$ cat src/rtl/ascon_perm_ctrl_pkg.sv
// Shared core configuration and FSM type for the masked Ascon permutation
// controller: round counts, unroll factor, S-box latency and the legality check.
package ascon_perm_ctrl_pkg;

    localparam int ROUNDS_A         = 12;
    localparam int ROUNDS_B         = 6;
    localparam int CFG_UROL         = 1;
    localparam int CFG_SBOX_LATENCY = 2;
    localparam int MAX_ROUNDS       = 12;

    typedef enum logic [1:0] {
        IDLE = 2'd0,
        RUN  = 2'd1,
        DONE = 2'd2
    } fsm_e;

    // A round request is usable only if the unrolled datapath can finish it exactly.
    function automatic logic rounds_legal(input logic [3:0] rounds, input int urol);
        return (rounds != 4'd0) &&
               (int'(rounds) <= MAX_ROUNDS) &&
               ((int'(rounds) % urol) == 0);
    endfunction

endpackage

$ cat src/rtl/ascon_perm_ctrl.sv
// Round/S-box sequencing for a masked Ascon permutation: waits on fresh
// randomness every S-box cycle, counts stalls, supports abort and rejects bad round counts.
module ascon_perm_ctrl
    import ascon_perm_ctrl_pkg::*;
#(
    parameter int UROL         = CFG_UROL,
    parameter int SBOX_LATENCY = CFG_SBOX_LATENCY,
    parameter int STALL_W      = 16
) (
    input  logic               clk,
    input  logic               rst,
    input  logic               start,
    input  logic [3:0]         start_rounds,
    output logic               start_ready,
    input  logic               abort,
    output logic               rnd_req,
    input  logic               rnd_valid,
    output logic [3:0]         round_cnt,
    output logic               state_we,
    output logic               busy,
    output logic               done,
    output logic               err,
    output logic [STALL_W-1:0] stall_cnt
);

    localparam int                SBOX_W    = (SBOX_LATENCY < 1) ? 1 : $clog2(SBOX_LATENCY + 1);
    localparam logic [SBOX_W-1:0] SBOX_LOAD = SBOX_W'(SBOX_LATENCY);
    localparam logic [3:0]        UROL_STEP = 4'(UROL);
    localparam logic [STALL_W-1:0] STALL_MAX = {STALL_W{1'b1}};
    localparam logic [STALL_W-1:0] STALL_ONE = {{(STALL_W-1){1'b0}}, 1'b1};

    fsm_e               fsm, fsm_next;
    logic [SBOX_W-1:0]  sbox_cnt, sbox_next;
    logic [3:0]         round_next;
    logic [STALL_W-1:0] stall_next;
    logic               err_r, err_next;

    // State, counters and the err flag register.
    always_ff @(posedge clk or posedge rst) begin
        if (rst) begin
            fsm       <= IDLE;
            sbox_cnt  <= {SBOX_W{1'b0}};
            round_cnt <= 4'd0;
            stall_cnt <= {STALL_W{1'b0}};
            err_r     <= 1'b0;
        end else begin
            fsm       <= fsm_next;
            sbox_cnt  <= sbox_next;
            round_cnt <= round_next;
            stall_cnt <= stall_next;
            err_r     <= err_next;
        end
    end

    // Next-state logic; state_we and done are decodes of the current state
    // qualified by rnd_valid/abort, so an abort suppresses both in the same cycle.
    always_comb begin
        fsm_next   = fsm;
        sbox_next  = sbox_cnt;
        round_next = round_cnt;
        stall_next = stall_cnt;
        err_next   = 1'b0;
        state_we   = 1'b0;
        done       = 1'b0;
        case (fsm)
            IDLE: begin
                if (start) begin
                    if (rounds_legal(start_rounds, UROL)) begin
                        round_next = start_rounds;
                        sbox_next  = SBOX_LOAD;
                        fsm_next   = RUN;
                    end else begin
                        err_next = 1'b1;
                    end
                end else begin
                    fsm_next = IDLE;
                end
            end
            RUN: begin
                if (abort) begin
                    fsm_next = IDLE;
                end else if (!rnd_valid) begin
                    if (stall_cnt != STALL_MAX) begin
                        stall_next = stall_cnt + STALL_ONE;
                    end else begin
                        stall_next = stall_cnt;
                    end
                end else if (sbox_cnt != {SBOX_W{1'b0}}) begin
                    sbox_next = sbox_cnt - {{(SBOX_W-1){1'b0}}, 1'b1};
                end else begin
                    state_we   = 1'b1;
                    round_next = round_cnt - UROL_STEP;
                    if (round_next == 4'd0) begin
                        fsm_next = DONE;
                    end else begin
                        sbox_next = SBOX_LOAD;
                    end
                end
            end
            DONE: begin
                fsm_next = IDLE;
                done     = !abort;
            end
            default: begin
                fsm_next = IDLE;
            end
        endcase
    end

    assign start_ready = (fsm == IDLE);
    assign busy        = (fsm == RUN);
    assign rnd_req     = (fsm == RUN);
    assign err         = err_r;

endmodule
$ cat config.mk
export PLATFORM = asap7
export DESIGN_NAME = ascon_perm_ctrl
export DESIGN_NICKNAME = d
export VERILOG_FILES = /design/src/rtl/ascon_perm_ctrl_pkg.sv /design/src/rtl/ascon_perm_ctrl.sv
export SDC_FILE = /design/constraint.sdc
export NUM_CORES = 1
export LEC_CHECK = 0
export BUFFER_PORTS_ARGS = -buffer_cell BUFx4_ASAP7_75t_R
export CAP_MARGIN = 20
export CORE_MARGIN = 0.75
export CORE_UTILIZATION = 49
export CORNER = BC
export DETAILED_ROUTE_END_ITERATION = 16
export PLACE_DENSITY_LB_ADDON = 0.15
export SETUP_SLACK_MARGIN = 2.0
export SYNTH_ARGS = -nofsm -noshare
export SYNTH_HDL_FRONTEND = slang
export SYNTH_SLANG_ARGS = --single-unit
export TNS_END_PERCENT = 1
$ cat constraint.sdc
# times in ps, capacitances in fF
create_clock -name clk -period 224 [get_ports clk]
set_clock_uncertainty 15 [all_clocks]
set_input_delay 0 -clock clk [delete_from_list [all_inputs] [get_ports clk]]
set_output_delay 0 -clock clk [all_outputs]
set_load 2 [all_outputs]
==> summary.txt <==
Floorplan
  • Initial core utilization: 51.6%
  • Die Ht: 8.01 um
  • Row cnt: 23
  • Core footprint: 40.2 um2
  • Die Span X: 8.01 um
  • Die area: 64.1 um2
  • IO Count: 35

Logic synthesis
  • Sequential-to-total area share from yosys stat: 45.7%
  • Syn avg cell area: 0.144 um2
  • Post-Syn Area: 20.7 um2
  • Post-synthesis cell count: 144
  • Largest cells by area after synthesis: DFFASRHQNx1 46%, INVx1 6.1%, XNOR2x2 5.4%, AO21x1 3.8%, OR4x1 3.4%
  • Yosys cell types: 32
  • Synth area leader: DFFASRHQNx1
  • Share of the synthesized area in the top cell type: 45.7%
  • Most common flop cell mapped by yosys: DFFASRHQNx1
  • Seq cells post-synth: 25
  • Async set or reset register ratio after synthesis: 100%
  • Syn. warnings: 1

Outcome
  • Failing checks: hold timing
  • Run status: finished with violations

Drt
  • DRT iter0 DRCs: 15
  • Vias: 1642
  • DR pass1 iterations: 2
  • Avg WL per Cell: 1.44 um
  • Wirelength, routed: 410 um
  • Vias per cell: 5.76
  • Antenna viol nets, final: 0
  • # DRC: 0

Clock network
  • Total CTS buffers: 3
  • CTS tree: done
  • Sink Count: 25
  • Reg clk slew, reported paths: 31 ps
  • Skew-Pair Late Insertion Delay: 37 ps
  • Clock Tree Root: BUFx2
  • H-tree Lvls: 1
  • Maximum clock insertion buffer count: 2

STA
  • Setup WS post-layout: 6.35 ps
  • Pin slew with the least headroom to its limit: 153 ps
  • F_max: 4590 MHz
  • Worst hold slack: -0.619 ps
  • RSZ-0062 raised after global routing: yes
  • Final setup viols: 0
  • Tmin final: 218 ps
  • Fin. max-slew vios: 0
  • Final hold viol count: 3
  • Setup TNS: 0 ps
  • Period utilization: 97.2%
  • Slew HR: 52.1%

Critical path
  • CP Capture Type: flip-flop
  • Critical Path Fanout Max: 5
  • Arrival time worst endpoint: 229 ps
  • R2R depth: 5
  • Worst Path Required: 235 ps
  • Worst Path Class, Setup: flip-flop to flip-flop
  • CP Launch Type: flip-flop

Place
  • GP Congestion: 0.523
  • Dpl cells: 257
  • Buffers added on ports: 34
  • Post-DP HPWL: 305 um
  • Setup WS pre-CTS: 6.79 ps

Power
  • Leakage: 15.3 nW
  • Max IR drop VDD: 6.95 mV
  • Pwr/cell area: 23300 mW/mm2

Flow run
  • Max Cap Viol: 0

Layout
  • Filler cells: 226
  • Antenna diodes: 0
  • Nets: 249
  • Final Instance Count excl. Fillers: 285
  • Commonest non-fill, non-tap cell in the layout: BUFx4
  • Layout cell share with drive strength beyond 1: 43.5%
  • Register area: 9.48 um2
  • Footprint of the multi-input gates: 9.59 um2
  • Commonest cells after routing, fill and taps aside: 34 x BUFx4, 29 x INVx1, 27 x BUFx2
  • Area added between synthesis and finish: 41.9%

Worst hold path
  • Hold WC Path Type: primary input to asynchronous set/reset pin

GRT
  • Largest net degree at the start of global routing: 26
  • GRT Overall Usage: 8.02%
  • Overflow after GRT: 0
  • First-pass GRT wire length: 686 um
  • Vias in the first global route: 1685
==> metal layers <==
metal	vias to the layer above	GRT usage [%]	wire length (um)
M7	-	0	0
M6	0	0	0
M5	0	2.65	15
M4	23	1.89	25
M3	81	17.9	221
M2	892	16.4	148
M1	646	-	-
==> worst paths after layout <==
check                             startpoint            end  slack, ps
worst max-delay path            stall_cnt[6]  stall_cnt[14]          6
worst min-delay path                     rst         fsm[0]       -0.6
worst max register to register  stall_cnt[6]  stall_cnt[14]          6
worst min register to register   sbox_cnt[0]    sbox_cnt[0]         27
max in group asynchronous                rst   round_cnt[0]        170
min in group clk                   rnd_valid         fsm[1]          2
==> cells by family (layout without fill, tap and decap cells) <==
family                 count (synthesis)  count (layout)  share of synthesized area (%)
AO/OA/AOI/OAI                         32              32                           18.1
XOR/XNOR                               9               9                           7.10
buffers and inverters                 33             104                           7.94
flip-flops                            25              25                           45.7
other                                  1              25                          0.211
AND/OR/NAND/NOR                       44              44                           21.0
==> stage by stage <==
stage / area, um2 / hold slack, ps / power [W] / util (%)
after floorplan: 21.8 / -15.5 / 0.000471 / -
after global placement: 27.4 / 5.00 / 0.000592 / 68.0
after detailed placement: 27.4 / 5.57 / 0.000598 / 68.0
after CTS: 29.2 / 0.122 / 0.000682 / 72.5
after global routing: 29.4 / 1.53 / 0.000709 / 73.2
final: 29.4 / -0.619 / 0.000685 / 73.2
==> synthesized netlist by cell type, types with 2 or more instances <==
library cell  count
INVx1            29
DFFASRHQNx1      25
AO21x1            9
OR4x1             7
XNOR2x2           7
OA21x2            6
OAI21x1           6
AND2x2            5
AND3x1            5
NAND2x1           4
NOR2x1            4
OR3x1             4
AOI211x1          3
AND4x1            2
AND5x1            2
AOI21x1           2
BUFx2             2
NOR3x1            2
OA211x2           2
OR2x2             2
OR3x2             2
OR4x2             2
OR5x1             2
XNOR2x1           2
==> worst max-delay path, cell delays in order, from the launching register on <==
cell and delay, ps:
DFFASRHQNx1 50, OR4x1 36, OR3x2 28, OR4x2 37
OR4x1 32, XNOR2x1 10
==> state kept, by name, indices dropped and copies added, names as in the netlist <==
register	flops
sbox_cnt	2
stall_cnt	16
round_cnt	4
err	1
fsm	2
==> area by class of cell <==
class	count	share of cell area [%]
multi-input cells	85	32.6
flip-flops and latches	25	32.2
repair buffers	71	21.6
well taps	46	4.56
inverters	29	4.31
tie cells	25	3.71
clock buffers	4	0.991
==> power breakdown <==
part | total, W | internal [W] | switching [W]
sequential | 0.000251 | 0.000206 | 0.0000442
combinational | 0.000360 | 0.000197 | 0.000164
clock | 0.0000738 | 0.0000240 | 0.0000497
==> what timing repair did <==
action | CTS | global route
hold buffers | 21 | 2
setup buffers | 0 | 1
endpoints found under the hold margin | 36 | 2
endpoints found under the setup margin | 0 | 2
resized for setup | 0 | 1
Note: power is estimated with default switching activity, not from simulation.
